--- config.mk ---
export PLATFORM = asap7
export DESIGN_NAME = mem_port_arbiter_flat
export DESIGN_NICKNAME = d
export VERILOG_FILES = /design/src/rtl/mem_port_arbiter_pkg.sv /design/src/rtl/mem_port_arbiter_if.sv /design/src/rtl/mem_port_arbiter_rr_arbiter.sv /design/src/rtl/mem_port_arbiter.sv /design/src/flat_wrapper.sv
export SDC_FILE = /design/constraint.sdc
export NUM_CORES = 1
export LEC_CHECK = 0
export BUFFER_PORTS_ARGS = -buffer_cell BUFx2_ASAP7_75t_R
export CORE_MARGIN = 2
export CORE_UTILIZATION = 36
export CORNER = BC
export CTS_CLUSTER_DIAMETER = 10
export DETAILED_ROUTE_END_ITERATION = 12
export PLACE_DENSITY_LB_ADDON = 0.1
export SYNTH_ARGS = -nofsm -noshare
export SYNTH_HDL_FRONTEND = slang
export SYNTH_HIERARCHICAL = 1
export SYNTH_MINIMUM_KEEP_SIZE = 0
export SYNTH_SLANG_ARGS = --single-unit
--- constraint.sdc ---
# times in ps, capacitances in fF
create_clock -name clk -period 390 [get_ports clk]
set_clock_uncertainty 20 [all_clocks]
set_input_delay 39 -clock clk [delete_from_list [all_inputs] [get_ports clk]]
set_output_delay 39 -clock clk [all_outputs]
set_load 5 [all_outputs]
--- src/rtl/mem_port_arbiter_pkg.sv ---
// mem_port_arbiter_pkg: shared memory-port types, limits and address check
package mem_port_arbiter_pkg;
  typedef logic [31:0] addr_t;
  typedef logic [31:0] data_t;
  typedef logic enable_t;
  localparam int unsigned MEM_BYTES = 65536;
  typedef enum logic [1:0] {RSP_READ, RSP_WRITE, RSP_ERR} rsp_kind_e;
  typedef struct packed {
    addr_t       addr;
    logic        we;
    logic [3:0]  wstrb;
    data_t       wdata;
  } mem_req_t;
  function automatic logic addr_ok(input addr_t a);
    return (a < addr_t'(MEM_BYTES)) && (a[1:0] == 2'b00);
  endfunction
endpackage

--- src/rtl/mem_port_arbiter_if.sv ---
// mem_port_arbiter_if: requester-side request/response bundle
interface mem_port_arbiter_if
  import mem_port_arbiter_pkg::*;
#(
  parameter int NUM_REQ = 3
);
  logic [NUM_REQ-1:0]       req_valid;
  logic [NUM_REQ-1:0]       req_ready;
  addr_t [NUM_REQ-1:0]      req_addr;
  logic [NUM_REQ-1:0]       req_we;
  logic [NUM_REQ-1:0][3:0]  req_wstrb;
  data_t [NUM_REQ-1:0]      req_wdata;
  logic [NUM_REQ-1:0]       rsp_valid;
  logic                     rsp_err;
  data_t                    rsp_rdata;
  modport slave (
    input  req_valid, req_addr, req_we, req_wstrb, req_wdata,
    output req_ready, rsp_valid, rsp_err, rsp_rdata
  );
  modport master (
    output req_valid, req_addr, req_we, req_wstrb, req_wdata,
    input  req_ready, rsp_valid, rsp_err, rsp_rdata
  );
endinterface

--- src/rtl/mem_port_arbiter_rr_arbiter.sv ---
// rr_arbiter: combinational round-robin pick, first requester at or after ptr
module rr_arbiter #(
  parameter int N  = 3,
  parameter int IW = $clog2(N)
) (
  input  logic [N-1:0]  req,
  input  logic [IW-1:0] ptr,
  output logic [N-1:0]  gnt,
  output logic [IW-1:0] gnt_idx
);
  logic [IW-1:0] k;
  // scan farthest-first so the nearest valid requester after ptr wins
  always_comb begin
    gnt_idx = '0;
    k = '0;
    for (int i = N - 1; i >= 0; i--) begin
      k = IW'((int'(ptr) + i) % N);
      if (req[k]) gnt_idx = k;
    end
    gnt = |req ? N'(1) << gnt_idx : '0;
  end
endmodule

--- src/rtl/mem_port_arbiter.sv ---
// mem_port_arbiter: round-robin share of one sync-read memory port with
// one-cycle responses and out-of-range/misaligned address rejection
module mem_port_arbiter
  import mem_port_arbiter_pkg::*;
#(
  parameter int NUM_REQ = 3,
  localparam int IDX_W = $clog2(NUM_REQ)
) (
  input  logic                 clk,
  input  logic                 rst_n,
  mem_port_arbiter_if.slave    bus,
  output addr_t                mem_addr_o,
  output enable_t              mem_ren_o,
  output enable_t              mem_wen_o,
  output logic [3:0]           mem_wstrb_o,
  output data_t                mem_wdata_o,
  input  data_t                mem_rdata_i
);
  logic [IDX_W-1:0]   r_ptr, r_owner, w_idx, w_nxt;
  logic               r_pend, w_acc;
  rsp_kind_e          r_kind, w_kind;
  logic [NUM_REQ-1:0] w_gnt;
  mem_req_t           w_req;

  rr_arbiter #(.N(NUM_REQ), .IW(IDX_W)) u_arb (
    .req     (bus.req_valid),
    .ptr     (r_ptr),
    .gnt     (w_gnt),
    .gnt_idx (w_idx)
  );

  always_comb begin
    w_req = '{addr: bus.req_addr[w_idx], we: bus.req_we[w_idx],
              wstrb: bus.req_wstrb[w_idx], wdata: bus.req_wdata[w_idx]};
    w_acc = rst_n && |bus.req_valid;
    w_kind = !addr_ok(w_req.addr) ? RSP_ERR : w_req.we ? RSP_WRITE : RSP_READ;
    w_nxt = (int'(w_idx) == NUM_REQ - 1) ? '0 : w_idx + 1'b1;
    bus.req_ready = w_acc ? w_gnt : '0;
    mem_ren_o = w_acc && w_kind == RSP_READ;
    mem_wen_o = w_acc && w_kind == RSP_WRITE;
    mem_addr_o = (mem_ren_o || mem_wen_o) ? w_req.addr : '0;
    mem_wstrb_o = mem_wen_o ? w_req.wstrb : '0;
    mem_wdata_o = mem_wen_o ? w_req.wdata : '0;
    bus.rsp_valid = r_pend ? NUM_REQ'(1) << r_owner : '0;
    bus.rsp_err = r_pend && r_kind == RSP_ERR;
    bus.rsp_rdata = (r_pend && r_kind == RSP_READ) ? mem_rdata_i : '0;
  end

  always_ff @(posedge clk or negedge rst_n) begin
    if (!rst_n) begin
      r_ptr   <= '0;
      r_pend  <= 1'b0;
      r_owner <= '0;
      r_kind  <= RSP_READ;
    end else begin
      r_pend <= w_acc;
      if (w_acc) begin
        r_ptr   <= w_nxt;
        r_owner <= w_idx;
        r_kind  <= w_kind;
      end
    end
  end
endmodule

--- src/flat_wrapper.sv ---
// flat-port wrapper written by rule: the top's interface ports become plain ports
module mem_port_arbiter_flat import mem_port_arbiter_pkg::*;
#(
  parameter int NUM_REQ = 3,
  localparam int IDX_W = $clog2(NUM_REQ)
)
  (clk, rst_n, mem_addr_o, mem_ren_o, mem_wen_o, mem_wstrb_o, mem_wdata_o, mem_rdata_i, bus_req_valid, bus_req_addr, bus_req_we, bus_req_wstrb, bus_req_wdata, bus_req_ready, bus_rsp_valid, bus_rsp_err, bus_rsp_rdata);
  mem_port_arbiter_if #(.NUM_REQ(NUM_REQ)) bus_i ();
  input  logic clk;
  input  logic rst_n;
  output addr_t mem_addr_o;
  output enable_t mem_ren_o;
  output enable_t mem_wen_o;
  output logic [3:0] mem_wstrb_o;
  output data_t mem_wdata_o;
  input  data_t mem_rdata_i;
  input wire logic [$bits(bus_i.req_valid)-1:0] bus_req_valid;
  input wire logic [$bits(bus_i.req_addr)-1:0] bus_req_addr;
  input wire logic [$bits(bus_i.req_we)-1:0] bus_req_we;
  input wire logic [$bits(bus_i.req_wstrb)-1:0] bus_req_wstrb;
  input wire logic [$bits(bus_i.req_wdata)-1:0] bus_req_wdata;
  output wire logic [$bits(bus_i.req_ready)-1:0] bus_req_ready;
  output wire logic [$bits(bus_i.rsp_valid)-1:0] bus_rsp_valid;
  output wire logic [$bits(bus_i.rsp_err)-1:0] bus_rsp_err;
  output wire logic [$bits(bus_i.rsp_rdata)-1:0] bus_rsp_rdata;
  assign bus_i.req_valid = bus_req_valid;
  assign bus_i.req_addr = bus_req_addr;
  assign bus_i.req_we = bus_req_we;
  assign bus_i.req_wstrb = bus_req_wstrb;
  assign bus_i.req_wdata = bus_req_wdata;
  assign bus_req_ready = bus_i.req_ready;
  assign bus_rsp_valid = bus_i.rsp_valid;
  assign bus_rsp_err = bus_i.rsp_err;
  assign bus_rsp_rdata = bus_i.rsp_rdata;
  mem_port_arbiter #(.NUM_REQ(NUM_REQ)) u_core (.clk(clk), .rst_n(rst_n), .bus(bus_i), .mem_addr_o(mem_addr_o), .mem_ren_o(mem_ren_o), .mem_wen_o(mem_wen_o), .mem_wstrb_o(mem_wstrb_o), .mem_wdata_o(mem_wdata_o), .mem_rdata_i(mem_rdata_i));
endmodule
--- asap7_excerpts/config.mk ---
# Some lines of asap7/config.mk
# The design's config.mk overrides what is set with ?=.
export DONT_USE_CELLS          = *x1p*_ASAP7* *xp*_ASAP7*
export DONT_USE_CELLS          += SDF* ICG*
export IO_PLACER_H             ?= M4
export IO_PLACER_V             ?= M5
export PLACE_DENSITY ?= 0.60
export MIN_ROUTING_LAYER       ?= M2
export MIN_CLK_ROUTING_LAYER   ?= M4
export MAX_ROUTING_LAYER       ?= M7
--- asap7_excerpts/tech.lef ---
# Some lines of asap7/lef/asap7_tech_1x_201209.lef
LAYER M2
  TYPE ROUTING ;
  DIRECTION HORIZONTAL ;
  WIDTH 0.018 ;
  PITCH 0.045 0.036 ;
END M2
LAYER M3
  TYPE ROUTING ;
  DIRECTION VERTICAL ;
  PITCH 0.036 ;
  WIDTH 0.018 ;
END M3
LAYER M4
  TYPE ROUTING ;
  DIRECTION HORIZONTAL ;
  PITCH 0.048 ;
  WIDTH 0.024 ;
END M4
LAYER M5
  TYPE ROUTING ;
  DIRECTION VERTICAL ;
  PITCH 0.048 ;
  WIDTH 0.024 ;
END M5
LAYER M6
  TYPE ROUTING ;
  DIRECTION HORIZONTAL ;
  PITCH 0.064 ;
  WIDTH 0.032 ;
END M6
LAYER M7
  TYPE ROUTING ;
  DIRECTION VERTICAL ;
  PITCH 0.064 ;
  WIDTH 0.032 ;
  TYPE ROUTING ;
  DIRECTION VERTICAL ;
END M7
# Some lines of asap7/lef/asap7sc7p5t_28_R_1x_220121a.lef
SITE asap7sc7p5t
  CLASS CORE ;
  SIZE 0.054 BY 0.270 ;
END asap7sc7p5t
--- asap7_excerpts/setRC.tcl ---
# Some lines of asap7/setRC.tcl
# Resistance in kohm and capacitance in fF, per um of wire. Final timing uses extracted values instead.
set_layer_rc -layer M2 -resistance 4.62311E-02 -capacitance 1.84542E-01
set_layer_rc -layer M3 -resistance 3.63251E-02 -capacitance 1.53955E-01
set_layer_rc -layer M4 -resistance 2.03083E-02 -capacitance 1.89434E-01
set_layer_rc -layer M5 -resistance 1.93005E-02 -capacitance 1.71593E-01
set_layer_rc -layer M6 -resistance 1.18619E-02 -capacitance 1.76146E-01
set_layer_rc -layer M7 -resistance 1.25311E-02 -capacitance 1.47030E-01
set_wire_rc -signal -resistance 3.23151E-02 -capacitance 1.73323E-01
set_wire_rc -clock -resistance 5.13971E-02 -capacitance 1.44549E-01
--- asap7_excerpts/cells.lib ---
/* An excerpt, not the whole library; the values are those that the flow read. It holds, for a
   selection of cell families, the type with the most total area after synthesis of run 1. It also
   covers part of the worst setup path after layout of run 1. Delay tables are given for some arcs
   of that path, cut to the rows and columns near its slews and loads. Where several tables fit an
   arc's edges, the slowest sets its delay; tables that set no delay on this path are left out.
   Further tables are examples, with their first few index points only. All files have the units and
   conditions of the first. Everything else is left out. */
/* asap7/lib/NLDM/asap7sc7p5t_AO_RVT_FF_nldm_211120.lib.gz */
library (asap7sc7p5t_AO_RVT_FF_nldm_211120) {
  delay_model : table_lookup;
  capacitive_load_unit (1,ff);
  leakage_power_unit : "1pW";
  time_unit : "1ps";
  voltage_unit : "1V";
  nom_temperature : 0;
  nom_voltage : 0.77;
  operating_conditions (PVT_0P77V_0C) {
    process : 1;
    temperature : 0;
    voltage : 0.77;
  }
  lu_table_template (delay_template_7x7_x1) {
    variable_1 : input_net_transition;
    variable_2 : total_output_net_capacitance;
  }
  cell (AO22x1_ASAP7_75t_R) {
    area : 0.13122;
    leakage_power () {
      value : 71.8776;
    }
    pin (Y) {
      direction : output;
      function : "(A1 * A2) + (B1 * B2)";
    }
    pin (A1) {
      direction : input;
      capacitance : 0.415121;
    }
    pin (A2) {
      direction : input;
      capacitance : 0.451093;
    }
    pin (B1) {
      direction : input;
      capacitance : 0.439486;
    }
    pin (B2) {
      direction : input;
      capacitance : 0.466129;
    }
  }
  cell (AO32x2_ASAP7_75t_R) {
    area : 0.13122;
    pin (Y) {
      direction : output;
      function : "(A1 * A2 * A3) + (B1 * B2)";
      timing () {
        related_pin : "B1";
        timing_sense : positive_unate;
        timing_type : combinational;
        when : "(A1 * A2 * !A3 * B2)";
        cell_fall (delay_template_7x7_x1) {
          index_1 ("10, 20, 40");
          index_2 ("5.76, 11.52");
          values ( \
            "34.3312, 42.1167", \
            "37.2653, 45.0424", \
            "43.4742, 51.2293" \
          );
        }
      }
    }
    pin (A1) {
      direction : input;
      capacitance : 0.561922;
    }
    pin (A2) {
      direction : input;
      capacitance : 0.469544;
    }
    pin (A3) {
      direction : input;
      capacitance : 0.517215;
    }
    pin (B1) {
      direction : input;
      capacitance : 0.487359;
    }
    pin (B2) {
      direction : input;
      capacitance : 0.443631;
    }
  }
}
/* asap7/lib/NLDM/asap7sc7p5t_INVBUF_RVT_FF_nldm_220122.lib.gz */
library (asap7sc7p5t_INVBUF_RVT_FF_nldm_211120) {
  lu_table_template (delay_template_7x7_x1) {
    variable_1 : input_net_transition;
    variable_2 : total_output_net_capacitance;
  }
  cell (BUFx2_ASAP7_75t_R) {
    area : 0.0729;
    leakage_power () {
      value : 86.9786;
    }
    pin (Y) {
      direction : output;
      function : "A";
      timing () {
        related_pin : "A";
        timing_sense : positive_unate;
        timing_type : combinational;
        cell_rise (delay_template_7x7_x1) {
          index_1 ("5, 10, 20");
          index_2 ("2.88, 5.76");
          values ( \
            "15.1458, 19.2469", \
            "16.6819, 20.7855", \
            "19.4002, 23.4934" \
          );
        }
      }
    }
    pin (A) {
      direction : input;
      capacitance : 0.577042;
    }
  }
  cell (INVx1_ASAP7_75t_R) {
    area : 0.04374;
    pin (Y) {
      direction : output;
      function : "!A";
      timing () {
        related_pin : "A";
        timing_sense : negative_unate;
        timing_type : combinational;
        cell_rise (delay_template_7x7_x1) {
          index_1 ("5, 10, 20");
          index_2 ("1.44, 2.88");
          values ( \
            "7.10554, 10.9386", \
            "8.77241, 12.5882", \
            "11.5546, 16.0743" \
          );
        }
      }
    }
    pin (A) {
      direction : input;
      capacitance : 0.683716;
    }
  }
}
/* asap7/lib/NLDM/asap7sc7p5t_OA_RVT_FF_nldm_211120.lib.gz */
library (asap7sc7p5t_OA_RVT_FF_nldm_211120) {
  lu_table_template (delay_template_7x7_x1) {
    variable_1 : input_net_transition;
    variable_2 : total_output_net_capacitance;
  }
  cell (OAI21x1_ASAP7_75t_R) {
    area : 0.11664;
    pin (Y) {
      direction : output;
      function : "(!A1 * !A2) + (!B)";
      timing () {
        related_pin : "A2";
        timing_sense : negative_unate;
        timing_type : combinational;
        cell_fall (delay_template_7x7_x1) {
          index_1 ("10, 20");
          index_2 ("0.72, 1.44");
          values ( \
            "7.03989, 8.62288", \
            "8.36556, 10.1542" \
          );
        }
      }
    }
    pin (A1) {
      direction : input;
      capacitance : 1.23921;
    }
    pin (A2) {
      direction : input;
      capacitance : 1.07892;
    }
    pin (B) {
      direction : input;
      capacitance : 1.37889;
    }
  }
}
/* asap7/lib/NLDM/asap7sc7p5t_SIMPLE_RVT_FF_nldm_211120.lib.gz */
library (asap7sc7p5t_SIMPLE_RVT_FF_nldm_250407) {
  lu_table_template (delay_template_7x7) {
    variable_1 : input_net_transition;
    variable_2 : total_output_net_capacitance;
  }
  power_lut_template (power_template_7x7) {
    variable_1 : input_transition_time;
    variable_2 : total_output_net_capacitance;
  }
  cell (AND2x2_ASAP7_75t_R) {
    area : 0.08748;
    cell_leakage_power : 91.3895;
    leakage_power () {
      value : 91.3895;
    }
    pin (Y) {
      direction : output;
      function : "(A * B)";
      timing () {
        related_pin : "A";
        timing_sense : positive_unate;
        timing_type : combinational;
        cell_rise (delay_template_7x7) {
          index_1 ("40, 80");
          index_2 ("1.44, 2.88");
          values ( \
            "19.8962, 22.4671", \
            "23.2849, 25.939" \
          );
        }
      }
      internal_power () {
        related_pin : "B";
        rise_power (power_template_7x7) {
          index_1 ("5, 10");
          index_2 ("1.44, 2.88, 5.76");
          values ( \
            "0.577474, 0.596758, 0.615319", \
            "0.568742, 0.585598, 0.606037" \
          );
        }
      }
    }
    pin (A) {
      direction : input;
      capacitance : 0.565527;
    }
    pin (B) {
      direction : input;
      capacitance : 0.577011;
    }
  }
  cell (AND4x1_ASAP7_75t_R) {
    area : 0.10206;
    pin (Y) {
      direction : output;
      function : "(A * B * C * D)";
      timing () {
        related_pin : "D";
        timing_sense : positive_unate;
        timing_type : combinational;
        cell_rise (delay_template_7x7) {
          index_1 ("5, 10");
          index_2 ("2.88, 5.76, 11.52");
          values ( \
            "29.2699, 37.665, 53.196", \
            "29.858, 38.2563, 53.791" \
          );
        }
      }
    }
    pin (A) {
      direction : input;
      capacitance : 0.65759;
    }
    pin (B) {
      direction : input;
      capacitance : 0.613859;
    }
    pin (C) {
      direction : input;
      capacitance : 0.612111;
    }
    pin (D) {
      direction : input;
      capacitance : 0.630056;
    }
  }
}
/* asap7/lib/NLDM/asap7sc7p5t_SEQ_RVT_FF_nldm_220123.lib */
library (asap7sc7p5t_SEQ_RVT_FF_nldm_220123) {
  lu_table_template (delay_template_7x7) {
    variable_1 : input_net_transition;
    variable_2 : total_output_net_capacitance;
  }
  cell (DFFASRHQNx1_ASAP7_75t_R) {
    area : 0.37908;
    leakage_power () {
      value : 190.671;
    }
    pin (QN) {
      direction : output;
      function : "IQN";
      timing () {
        related_pin : "CLK";
        timing_sense : non_unate;
        timing_type : rising_edge;
        cell_rise (delay_template_7x7) {
          index_1 ("10, 20");
          index_2 ("0.72, 1.44");
          values ( \
            "38.459, 42.001", \
            "41.1668, 44.7092" \
          );
        }
      }
    }
    pin (CLK) {
      direction : input;
      capacitance : 0.503152;
    }
    pin (D) {
      direction : input;
      capacitance : 0.623429;
    }
    pin (RESETN) {
      direction : input;
      capacitance : 0.802909;
    }
    pin (SETN) {
      direction : input;
      capacitance : 1.16446;
    }
    ff (IQN,IQNN) {
      clear : "!SETN";
      clocked_on : "CLK";
      next_state : "!D";
      preset : "!RESETN";
    }
  }
}
**Word level (Yosys, flattened, before mapping)**

Index checks and enable logic that the tools add are counted.
W data, S select, Z words.

- Register bits after elaboration: 7
- Latch bits: 0
- Bits in writable memories: 0
- Memory bits (read-only): 0
- Input port bits: 244
- Output and inout port bits: 109
- Word-level logic and storage cells: 58
- Memories: 0

- Add/subtract/negate cells: 3
- $mul: 0
- Div/mod/pow operators: 3
- Magnitude comparators: 5
- Equal/unequal tests: 3
- Shifts and indexed selects: 2
- Mux-type cells: 27
- Bitwise operators: 0
- Reduce and logical (&&, ||, !) cells: 11

Operator list:

| operator | count |
|---|---|
| $mux W32 | 5 |
| $bmux W32 S2 | 2 |
| $mod A32 B3 Y32 const B | 2 |
| $lt A32 B17 Y1 const B | 1 |
| $mod A3 B3 Y32 const B | 1 |
| $lt A2 B3 Y1 const B | 4 |
| $mux W2 | 5 |
| $mux W3 | 3 |
| $bmux W1 S2 | 4 |
| $bmux W4 S2 | 1 |
| $mux W4 | 2 |
| $logic_and A1 B1 Y1 | 6 |
| $logic_not A2 Y1 | 3 |
| $shl A1 B2 Y3 const A | 2 |
| $mux W1 | 5 |
| $eq A2 B2 Y1 const B | 2 |
| $add A2 B1 Y3 const B | 1 |
| $add A2 B2 Y3 const B | 1 |
| $reduce_or A3 Y1 | 1 |
| $add A2 B1 Y2 const B | 1 |
| $eq A2 B1 Y1 const B | 1 |
| $logic_or A1 B1 Y1 | 1 |

**Depth between registers and ports, before layout**

Gate-level depths: netlist of run 1.

- Depth in word-level cells: 16
- Mapped depth: 13
- Gate-level depth less buffers: 9

**Cells and area by module**

Netlist of run 1, hierarchy kept.

Modules (own cells, without submodules):

| module | instances | cells an instance | area each (um^2) | sequential area each (um^2) |
|---|---|---|---|---|
| mem_port_arbiter | 1 | 353 | 36.173 | 2.654 |
| rr_arbiter | 1 | 13 | 1.079 | 0.000 |

**Least setup slack after synthesis of run 1**

No wires, ideal clock.

- Kind: reg-to-output
- Start: register u_core.r_ptr[1]
- End: output mem_wdata_o[10]
- Arrival: 245.2 ps
- Required time: 331.0 ps
- Slack: 85.8 ps
- Cell stages (with the launch flop): 14
- Path through: DFFASRHQNx1 -> INVx1 -> INVx1 -> OR3x1 -> AND3x2 -> BUFx2 -> BUFx2 -> INVx2 -> OR3x1 -> OAI21x1 -> AND4x1 -> BUFx6f -> BUFx12f -> AND2x4

- Longest elaborated chain between the ends: 15

RTL lines:

| what | RTL line | text |
|---|---|---|
| from (decl) | mem_port_arbiter.sv:19 | `logic [IDX_W-1:0] r_ptr, r_owner, w_idx, w_nxt;` |
| from (signal assigned) | mem_port_arbiter.sv:58 | `r_ptr <= w_nxt;` |
| $add A2 B2 Y3 | mem_port_arbiter_rr_arbiter.sv:17 | `k = IW'((int'(ptr) + i) % N);` |
| $mod A32 B3 Y32 | mem_port_arbiter_rr_arbiter.sv:17 |  |
| $bmux W1 S2 | mem_port_arbiter_rr_arbiter.sv:18 | `if (req[k]) gnt_idx = k;` |
| $mux W1 (implied by the code) | mem_port_arbiter_rr_arbiter.sv:18 |  |
| $mux W2 (2 in series) | mem_port_arbiter_rr_arbiter.sv:18 |  |
| $mux W2 * | mem_port_arbiter_rr_arbiter.sv:18 |  |
| named net u_core.w_idx[0] | mem_port_arbiter.sv:19 |  |
| $bmux W32 S2 | mem_port_arbiter.sv:33 | `w_req = '{addr: bus.req_addr[w_idx], we: bus.req_we[w_idx],` |
| $mux W32 (implied by the code) | mem_port_arbiter.sv:33 |  |
| $lt A32 B17 Y1 or $logic_not A2 Y1 (tied branches) | mem_port_arbiter_pkg.sv:15 | `return (a < addr_t'(MEM_BYTES)) && (a[1:0] == 2'b00);` |
| $logic_and A1 B1 Y1 | mem_port_arbiter_pkg.sv:15 |  |
| $mux W2 | mem_port_arbiter.sv:36 | `w_kind = !addr_ok(w_req.addr) ? RSP_ERR : w_req.we ? RSP_WRITE : RSP_READ;` |
| $eq A2 B1 Y1 | mem_port_arbiter.sv:40 | `mem_wen_o = w_acc && w_kind == RSP_WRITE;` |
| $logic_and A1 B1 Y1 | mem_port_arbiter.sv:40 |  |
| $mux W32 * | mem_port_arbiter.sv:43 | `mem_wdata_o = mem_wen_o ? w_req.wdata : '0;` |
| to (decl) | flat_wrapper.sv:15 | `output data_t mem_wdata_o;` |

The timed path passes the listed nets; every way through them passes the cells marked *. The select of a mux whose other input is x is not followed.

**Worst setup path after layout of run 1**

- Start: register u_core.r_ptr[0]
- End: output mem_wdata_o[28]

- Longest elaborated chain between the ends: 15

RTL lines:

| what | RTL line |
|---|---|
| $add A2 B2 Y3 | mem_port_arbiter_rr_arbiter.sv:17 |
| $mod A32 B3 Y32 | mem_port_arbiter_rr_arbiter.sv:17 |
| $bmux W1 S2 | mem_port_arbiter_rr_arbiter.sv:18 |
| $mux W1 (implied by the code) | mem_port_arbiter_rr_arbiter.sv:18 |
| $mux W2 (2 in series) | mem_port_arbiter_rr_arbiter.sv:18 |
| $mux W2 * | mem_port_arbiter_rr_arbiter.sv:18 |
| $bmux W32 S2 | mem_port_arbiter.sv:33 |
| $mux W32 (implied by the code) | mem_port_arbiter.sv:33 |
| $lt A32 B17 Y1 or $logic_not A2 Y1 (tied branches) | mem_port_arbiter_pkg.sv:15 |
| $logic_and A1 B1 Y1 | mem_port_arbiter_pkg.sv:15 |
| $mux W2 | mem_port_arbiter.sv:36 |
| $eq A2 B1 Y1 | mem_port_arbiter.sv:40 |
| $logic_and A1 B1 Y1 | mem_port_arbiter.sv:40 |
| $mux W32 * | mem_port_arbiter.sv:43 |

Mark *: on every way between the ends. The rest lies on a longest branch, timed or not. The select of a mux whose other input is x is not followed.

**Cells and area after synthesis of run 1, for the excerpt's cell types**

Cells by type:

| cell | count | area of all instances (um^2) |
|---|---|---|
| AND2x2 | 120 | 10.498 |
| AO22x1 | 50 | 6.561 |
| BUFx2 | 45 | 3.280 |
| DFFASRHQNx1 | 7 | 2.654 |
| INVx1 | 11 | 0.481 |
| OAI21x1 | 4 | 0.467 |
| AND4x1 | 2 | 0.204 |
| types not in the excerpt (20) | 127 | 13.107 |
| total | 366 | 37.252 |

**Worst setup path after layout of run 1, arc by arc**

Extracted parasitics: loads include the wires, and delays are computed at the effective capacitance, not at the whole load.

- Kind: reg-to-output
- Clock arrival at the launching flip-flop: 28.3 ps

Arcs:

| cell | timing arc | transitions | wire delay to the input (ps) | slew at the input (ps) | fanout | load capacitance (fF) | arc delay (ps) |
|---|---|---|---|---|---|---|---|
| DFFASRHQNx1 | CLK->QN | rise->rise | 0.0 | 12.8 | 1 | 0.77 | 39.5 |
| INVx1 | A->Y | rise->fall | 0.1 | 13.5 | 3 | 2.14 | 10.4 |
| INVx1 | A->Y | fall->rise | 0.2 | 14.0 | 3 | 2.47 | 12.7 |
| OAI21x1 | A2->Y | rise->fall | 0.2 | 18.2 | 2 | 1.21 | 9.3 |
| AO32x2 | B1->Y | fall->fall | 0.1 | 12.0 | 5 | 6.01 | 34.8 |
| INVx4 | A->Y | fall->rise | 1.0 | 22.8 | 25 | 19.45 | 20.1 |
| OA21x2 | A2->Y | rise->rise | 0.9 | 36.8 | 1 | 0.73 | 21.2 |
| AO21x2 | B->Y | rise->rise | 0.1 | 7.2 | 2 | 1.50 | 12.5 |
| AND4x1 | D->Y | rise->rise | 0.2 | 8.7 | 7 | 6.41 | 39.1 |
| BUFx6f | A->Y | rise->rise | 1.1 | 45.3 | 32 | 33.71 | 27.4 |
| AND2x2 | A->Y | rise->rise | 14.9 | 60.9 | 1 | 0.90 | 20.7 |
| BUFx2 | A->Y | rise->rise | 0.1 | 7.8 | 1 | 5.42 | 19.3 |

- Arrival: 314.7 ps
- Required time: 331.0 ps
- Slack: 16.3 ps

==> impl_metrics.yaml, run 1 <==
place:
  gpl.final_weighted_congestion: 0.6250
  dp_worst_setup_slack_ps: 37.70
  placement.io_buffers: 334
  dp.final_hpwl_um: 1748
  dpl-instance-area_um2: 60.99
worst_setup_path:
  ff2ff_setup_slack_ps: 128
  timing.setup.critical_path_class: "register to primary output"
  worst_ep_arrival_time_ps: 315
  timing.critical_path.buf_inv: 5
  biggest_fanout_along_the_worst_timing_path: 32
  crit_path_end_kind: "primary output"
  worst_path_largest_cell_delay_ps: 39
  cpLargestDelayFamily: "buffers and inverters"
  depth_of_the_most_critical_reg_to_reg_path: 9
  crit_path_top_delay_cell: "DFFASRHQNx1_ASAP7_75t_R"
  timing.critical_path.from_type: "register"
  timing.critical_path.mode_cell: "INVx1_ASAP7_75t_R"
  worstPathCellList: "INVx1, INVx1, OAI21x1, AO32x2, INVx4, OA21x2, AO21x2, AND4x1, BUFx6f, AND2x2, BUFx2"
  critical_path.reg2reg.startpoint: "u_core/r_ptr[0]$_DFFE_PN0P_"
  crit-reg2reg-capture: "u_core/r_kind[1]$_DFFE_PN0P_"
  worstPathRequired_ps: 331
detailed_routing:
  vias: 4792
  post_drt_wl_per_cell_um: 2.607
  post_drt_via_cell_ratio: 6.322
  finalWirelength_um: 1976
  dr.first_iter.drc_count: 85
  final_antenna_net_count: 0
  drt-pass1-iter-count: 4
  route.detailed.drc: 0
finish:
  diodes: 0
  mostFrequentLayoutCell: "BUFx2_ASAP7_75t_R"
  final.fill_count: 598
  drive_above_1_share: 0.7251
  stdcell_area_um2: 61.54
  layout.nets: 929
  commonest_cells_after_routing_fill_and_taps_aside: "341 x BUFx2_ASAP7_75t_R, 120 x AND2x2_ASAP7_75t_R, 55 x AO21x1_ASAP7_75t_R, 50 x AO22x1_ASAP7_75t_R, 20 x AND2x4_ASAP7_75t_R"
  seqCellArea_um2: 2.654
  multiInputGateArea_um2: 29.60
  syn_to_final_growth_pct: 65.21
synth:
  number_of_synthesized_register_bits: 7
  syn-mean-instance-area_um2: 0.1018
  yosys.area_share.simple: 0.4524
  synth_compound_gate_area_share: 0.3417
  synth_seq_area_share: 0.07123
  synth_xor_xnor_area_share: 0
  synthDominantAreaCellType: "AND2x2_ASAP7_75t_R"
  synthFlopType: "DFFASRHQNx1_ASAP7_75t_R"
  combinational_family_with_the_most_area_after_synthesis: "simple AND/OR/NAND/NOR gates"
  synthTopCellsByArea: "AND2x2_ASAP7_75t_R 28%, AO22x1_ASAP7_75t_R 18%, AO21x1_ASAP7_75t_R 13%"
  synthesis.area_um2: 37.25
  yosys.area_share.adder: 0
  synth.distinct_cells: 27
  synthArstFlopShare: 1.000
  syn_inst: 366
  yosys_warnings: 34
  netlist.area_leader.share: 0.2818
power_and_ir_drop:
  internal_power_mw: 0.1858
  powerDensity_nw_per_um2: 5517
  p_clk_frac: 0.072
  swShare: 0.4526
  vdd_ir_drop_max_mv: 1.610
  power.sequential.fraction: 0.087
  finalPower_mw: 0.3395
  switching_pwr_mw: 0.1537
  leakagePower_nw: 39.10
  combinationalPowerShare: 0.841
die:
  floorplan.core_area_um2: 100.9
  die_w_um: 14.17
  pin_count: 353
  die_area_um2: 200.8
  floorplan.initialDensity: 0.3693
  floorplan.die.height_um: 14.17
  rows: 37
clock_tree:
  clock_tree_root: "BUFx2_ASAP7_75t_R"
  cts_setup_buffers: 0
  clkSlewWorstSetupHoldPaths_ps: 13
  ctsLongestPathBuffers: 2
  cts_inserted_buffers: 3
  cts_tree: "done"
  cts.sinks: 7
  cts_max_level: 1
  insertion_delay_ps: 28
run_status:
  status: "finished clean"
sta:
  min_period_ps: 373.7
  maxSlewHeadroom: 0.5541
  timing.fmax_ghz: 2.676
  setup_viol_count_final: 0
  finalSetupTns_ps: 0
  maxSlewViolCount: 0
  post-route-worst-setup-slack_ps: 16.32
  final-hold-violation-count: 0
  timing_worst_slew_pin_value_ps: 142.7
  rsz0062_at_grt: "false"
  period_share: 0.9582
run:
  maxCapViolations: 0
grt:
  number_of_global_route_vias_before_repair: 4747
  grt_first_pass_wirelength_um: 2807
  grt_max_degree: 53
  gr-usage-all-layers: 0.1120
  global_route.overflow_total: 0
worst_hold_path:
  worstHoldPathType: "input port to asynchronous set/reset pin"
timing repair:
item                                   CTS  global route
hold buffers                             3             0
gates resized for setup                  0             3
setup endpoints to repair                0            33
endpoints found under the hold margin    7             0
layout make-up:
cell class | instances | share of cell area
well taps | 74 | 0.03506
tie cells | 25 | 0.01777
multi-input cells | 292 | 0.4809
inverters | 14 | 0.01113
repair buffers | 342 | 0.4072
clock buffers | 4 | 0.004738
flip-flops and latches | 7 | 0.04312
routing by layer:
layer | track usage | wire (um) | up-vias
M1 | - | - | 1854
M2 | 0.1922 | 575 | 2204
M3 | 0.1870 | 734 | 517
M4 | 0.1067 | 395 | 217
M6 | 0 | 0 | 0
M5 | 0.07700 | 270 | 0
M7 | 0 | 0 | -
per-stage QoR:
| stage | instances | util | hold WS (ps) |
|---|---|---|---|
| after floorplan | 389 | - | 2.097 |
| after global placement | 751 | 0.6046 | 22.07 |
| after detailed placement | 751 | 0.6046 | 23.27 |
| after CTS | 758 | 0.6096 | 8.794 |
| after global routing | 758 | 0.6101 | 10.17 |
| final | 758 | 0.6101 | 9.670 |
worst register-to-register path: cells and delay by family (launching register included):
kind                   cells  stage delay (ps)
AOI/OAI and AO/OA          5              106
buffers and inverters      3               44
DFF                        1               39
and+or+nand+nor            1               38
how the worst max path moves through the flow:
| stage | cells past startpoint | end | from | slack [ps] |
|---|---|---|---|---|
| final | 11 | mem_wdata_o[28] | u_core/r_ptr[0]$_DFFE_PN0P_ | 16 |
| after global routing | 11 | mem_wdata_o[25] | u_core/r_ptr[0]$_DFFE_PN0P_ | 7 |
| after CTS | 11 | mem_wdata_o[28] | u_core/r_ptr[0]$_DFFE_PN0P_ | 7 |
| after detailed placement | 11 | mem_wdata_o[28] | bus_req_valid[2] | 38 |
| after global placement | 11 | mem_wdata_o[29] | bus_req_valid[2] | 40 |
| after floorplan | 13 | mem_wdata_o[10] | u_core/r_ptr[1]$_DFFE_PN0P_ | 86 |
synthesized netlist by cell type (all sizes together) (2+ instances only):
cell       instances
AND4               2
AOI21              2
AO21              56
OR4               11
AND2             140
DFFASRHQN          7
OAI21              4
BUF               51
NOR2               6
AO22              50
INV               14
OR3                7
AND3               9
power by group through the flow:
| stage | sequential (mW) | clock [mW] | combinational (mW) |
|---|---|---|---|
| detailed placement | 0.0299 | 0 | 0.284 |
| global placement | 0.0298 | 0 | 0.283 |
| finish | 0.0294 | 0.0245 | 0.286 |
| floorplan | 0.0295 | 0 | 0.207 |
| CTS | 0.0294 | 0.0248 | 0.286 |
| global route | 0.0297 | 0.0257 | 0.298 |
cells by family (layout without fill, tap and decap cells):
group                  Yosys count  in the layout
and+or+nand+nor                176            176
AOI/OAI and AO/OA              116            116
buffers and inverters           65            360
DFF                              7              7
other                            2             25
registers in the layout, summed over array words and instances, names as in the netlist:
name,cells
u_core/r_pend,1
u_core/r_ptr,2
u_core/r_owner,2
u_core/r_kind,2
(Power assumes the default switching activity.)
==> run 2, diff against run 1 <==
--- a/config.mk
+++ b/config.mk
@@ -6,12 +6,14 @@
 export NUM_CORES = 1
 export LEC_CHECK = 0
 export BUFFER_PORTS_ARGS = -buffer_cell BUFx2_ASAP7_75t_R
+export CORE_ASPECT_RATIO = 1.4
 export CORE_MARGIN = 2
 export CORE_UTILIZATION = 36
 export CORNER = BC
 export CTS_CLUSTER_DIAMETER = 10
 export DETAILED_ROUTE_END_ITERATION = 12
 export PLACE_DENSITY_LB_ADDON = 0.1
+export REMOVE_ABC_BUFFERS = 1
 export SYNTH_ARGS = -nofsm -noshare
 export SYNTH_HDL_FRONTEND = slang
 export SYNTH_HIERARCHICAL = 1
==> impl_metrics.yaml, run 2 (same netlist as run 1, synthesis figures left out) <==
detailed_routing:
  drt-pass1-iter-count: 4
  post_drt_via_cell_ratio: 6.074
  finalWirelength_um: 1971
  post_drt_wl_per_cell_um: 2.563
  dr.first_iter.drc_count: 80
  final_antenna_net_count: 0
  vias: 4671
  route.detailed.drc: 0
clock_tree:
  cts_inserted_buffers: 3
  cts_max_level: 1
  cts_tree: "done"
  clkSlewWorstSetupHoldPaths_ps: 9
  insertion_delay_ps: 34
  cts.sinks: 7
  ctsLongestPathBuffers: 2
  clock_tree_root: "BUFx4_ASAP7_75t_R"
grt:
  gr-usage-all-layers: 0.1114
  number_of_global_route_vias_before_repair: 4737
  grt_max_degree: 56
  grt_first_pass_wirelength_um: 2815
  global_route.overflow_total: 0
die:
  floorplan.initialDensity: 0.3761
  floorplan.die.height_um: 16.04
  floorplan.core_area_um2: 99.06
  die_w_um: 12.60
  die_area_um2: 202.0
  rows: 43
  pin_count: 353
finish:
  drive_above_1_share: 0.7233
  commonest_cells_after_routing_fill_and_taps_aside: "337 x BUFx2_ASAP7_75t_R, 120 x AND2x2_ASAP7_75t_R, 55 x AO21x1_ASAP7_75t_R, 50 x AO22x1_ASAP7_75t_R, 20 x AND2x4_ASAP7_75t_R"
  layout.nets: 928
  mostFrequentLayoutCell: "BUFx2_ASAP7_75t_R"
  syn_to_final_growth_pct: 66.22
  final.fill_count: 625
  diodes: 0
  stdcell_area_um2: 61.92
  reg.largest.list: "u_core/r_kind (2), u_core/r_owner (2), u_core/r_ptr (2)"
worst_setup_path:
  biggest_fanout_along_the_worst_timing_path: 20
  timing.critical_path.buf_inv: 4
  crit_path_top_delay_cell: "OA211x2_ASAP7_75t_R"
  timing.critical_path.mode_cell: "INVx1_ASAP7_75t_R"
  timing.setup.critical_path_class: "register to primary output"
  crit_path_end_kind: "primary output"
  crit-reg2reg-capture: "u_core/r_kind[0]$_DFFE_PN0P_"
  timing.critical_path.from_type: "register"
  critical_path.reg2reg.startpoint: "u_core/r_ptr[0]$_DFFE_PN0P_"
  ff2ff_setup_slack_ps: 111
  cpLargestDelayFamily: "compound AO/OA/AOI/OAI gates"
  worst_ep_arrival_time_ps: 312
  worstPathRequired_ps: 331
  depth_of_the_most_critical_reg_to_reg_path: 11
  worst_path_largest_cell_delay_ps: 45
  worstPathCellList: "INVx1, INVx1, OAI21x1, AO32x1, INVx2, OA21x2, AO21x2, AND3x1, OA211x2, BUFx2"
sta:
  finalSetupTns_ps: 0
  period_share: 0.9525
  maxSlewViolCount: 0
  rsz0062_at_grt: "false"
  setup_viol_count_final: 0
  maxSlewHeadroom: 0.5743
  final-hold-violation-count: 0
  timing_worst_slew_pin_value_ps: 136.2
  min_period_ps: 371.5
  timing.fmax_ghz: 2.692
place:
  placement.io_buffers: 334
  dp.final_hpwl_um: 1763
  gpl.final_weighted_congestion: 0.6420
  dpl-instance-area_um2: 61.40
worst_hold_path:
  worstHoldPathType: "input port to asynchronous set/reset pin"
run:
  maxCapViolations: 0
power_and_ir_drop:
  vdd_ir_drop_max_mv: 1.569
  leakagePower_nw: 39.15
  powerDensity_nw_per_um2: 5568
run_status:
  status: "finished clean"
-- run 2: worst min-delay path: cells and delay by family --
family | cells | cell delay [ps]
buffers and inverters | 3 | 42
-- run 2: through the flow --
stage	hold WS, ps	utilization	total power, mW	cells	worst slack [ps]
4_1_cts	5.567	0.6251	0.3457	769	19.19
6_report	5.315	0.6251	0.3448	769	18.51
3_3_place_gp	22.28	0.6198	0.3116	763	60.29
3_5_place_dp	22.53	0.6198	0.3134	763	56.82
5_1_grt	5.869	0.6251	0.3583	769	5.979
2_1_floorplan	2.097	-	0.2189	338	-170.0
-- run 2: what timing repair did --
item / CTS / global route
resized for setup: 0 / 0
endpoints found under the hold margin: 7 / 0
setup buffers: 0 / 0
hold buffers: 2 / 0
-- run 2: worst max path at each step --
stage	startpoint	to	depth (start not counted)
floorplan	u_core/r_ptr[0]$_DFFE_PN0P_	mem_wdata_o[0]	9
global placement	u_core/r_ptr[0]$_DFFE_PN0P_	mem_wdata_o[28]	12
detailed placement	u_core/r_ptr[0]$_DFFE_PN0P_	mem_ren_o	10
CTS	u_core/r_ptr[0]$_DFFE_PN0P_	mem_ren_o	10
global route	u_core/r_ptr[0]$_DFFE_PN0P_	mem_ren_o	10
finish	u_core/r_ptr[0]$_DFFE_PN0P_	mem_ren_o	10
-- run 2: cell type report --
type / count / area (um^2) / share of cell area
Inverter: 14 / 0.6561 / 0.01060
Tap cell: 86 / 2.508 / 0.04050
Timing Repair Buffer: 341 / 25.05 / 0.4045
Clock buffer: 4 / 0.3791 / 0.006122
Tie cell: 25 / 1.094 / 0.01766
Multi-Input combinational cell: 292 / 29.58 / 0.4777
Sequential cell: 7 / 2.654 / 0.04285
-- run 2: where the power goes --
group | internal [mW] | switching [mW] | total (mW)
registers | 0.0267 | 0.00274 | 0.0294
clock network | 0.0215 | 0.00982 | 0.0313
logic | 0.145 | 0.139 | 0.284
-- run 2: layer usage --
layer  up-vias  wire length [um]  GRT usage
M7           -                 0          0
M6           0                 0          0
M5           2               283    0.09253
M4         188               460     0.1314
M3         463               711     0.1801
M2        2166               515     0.1613
M1        1852                 -          -
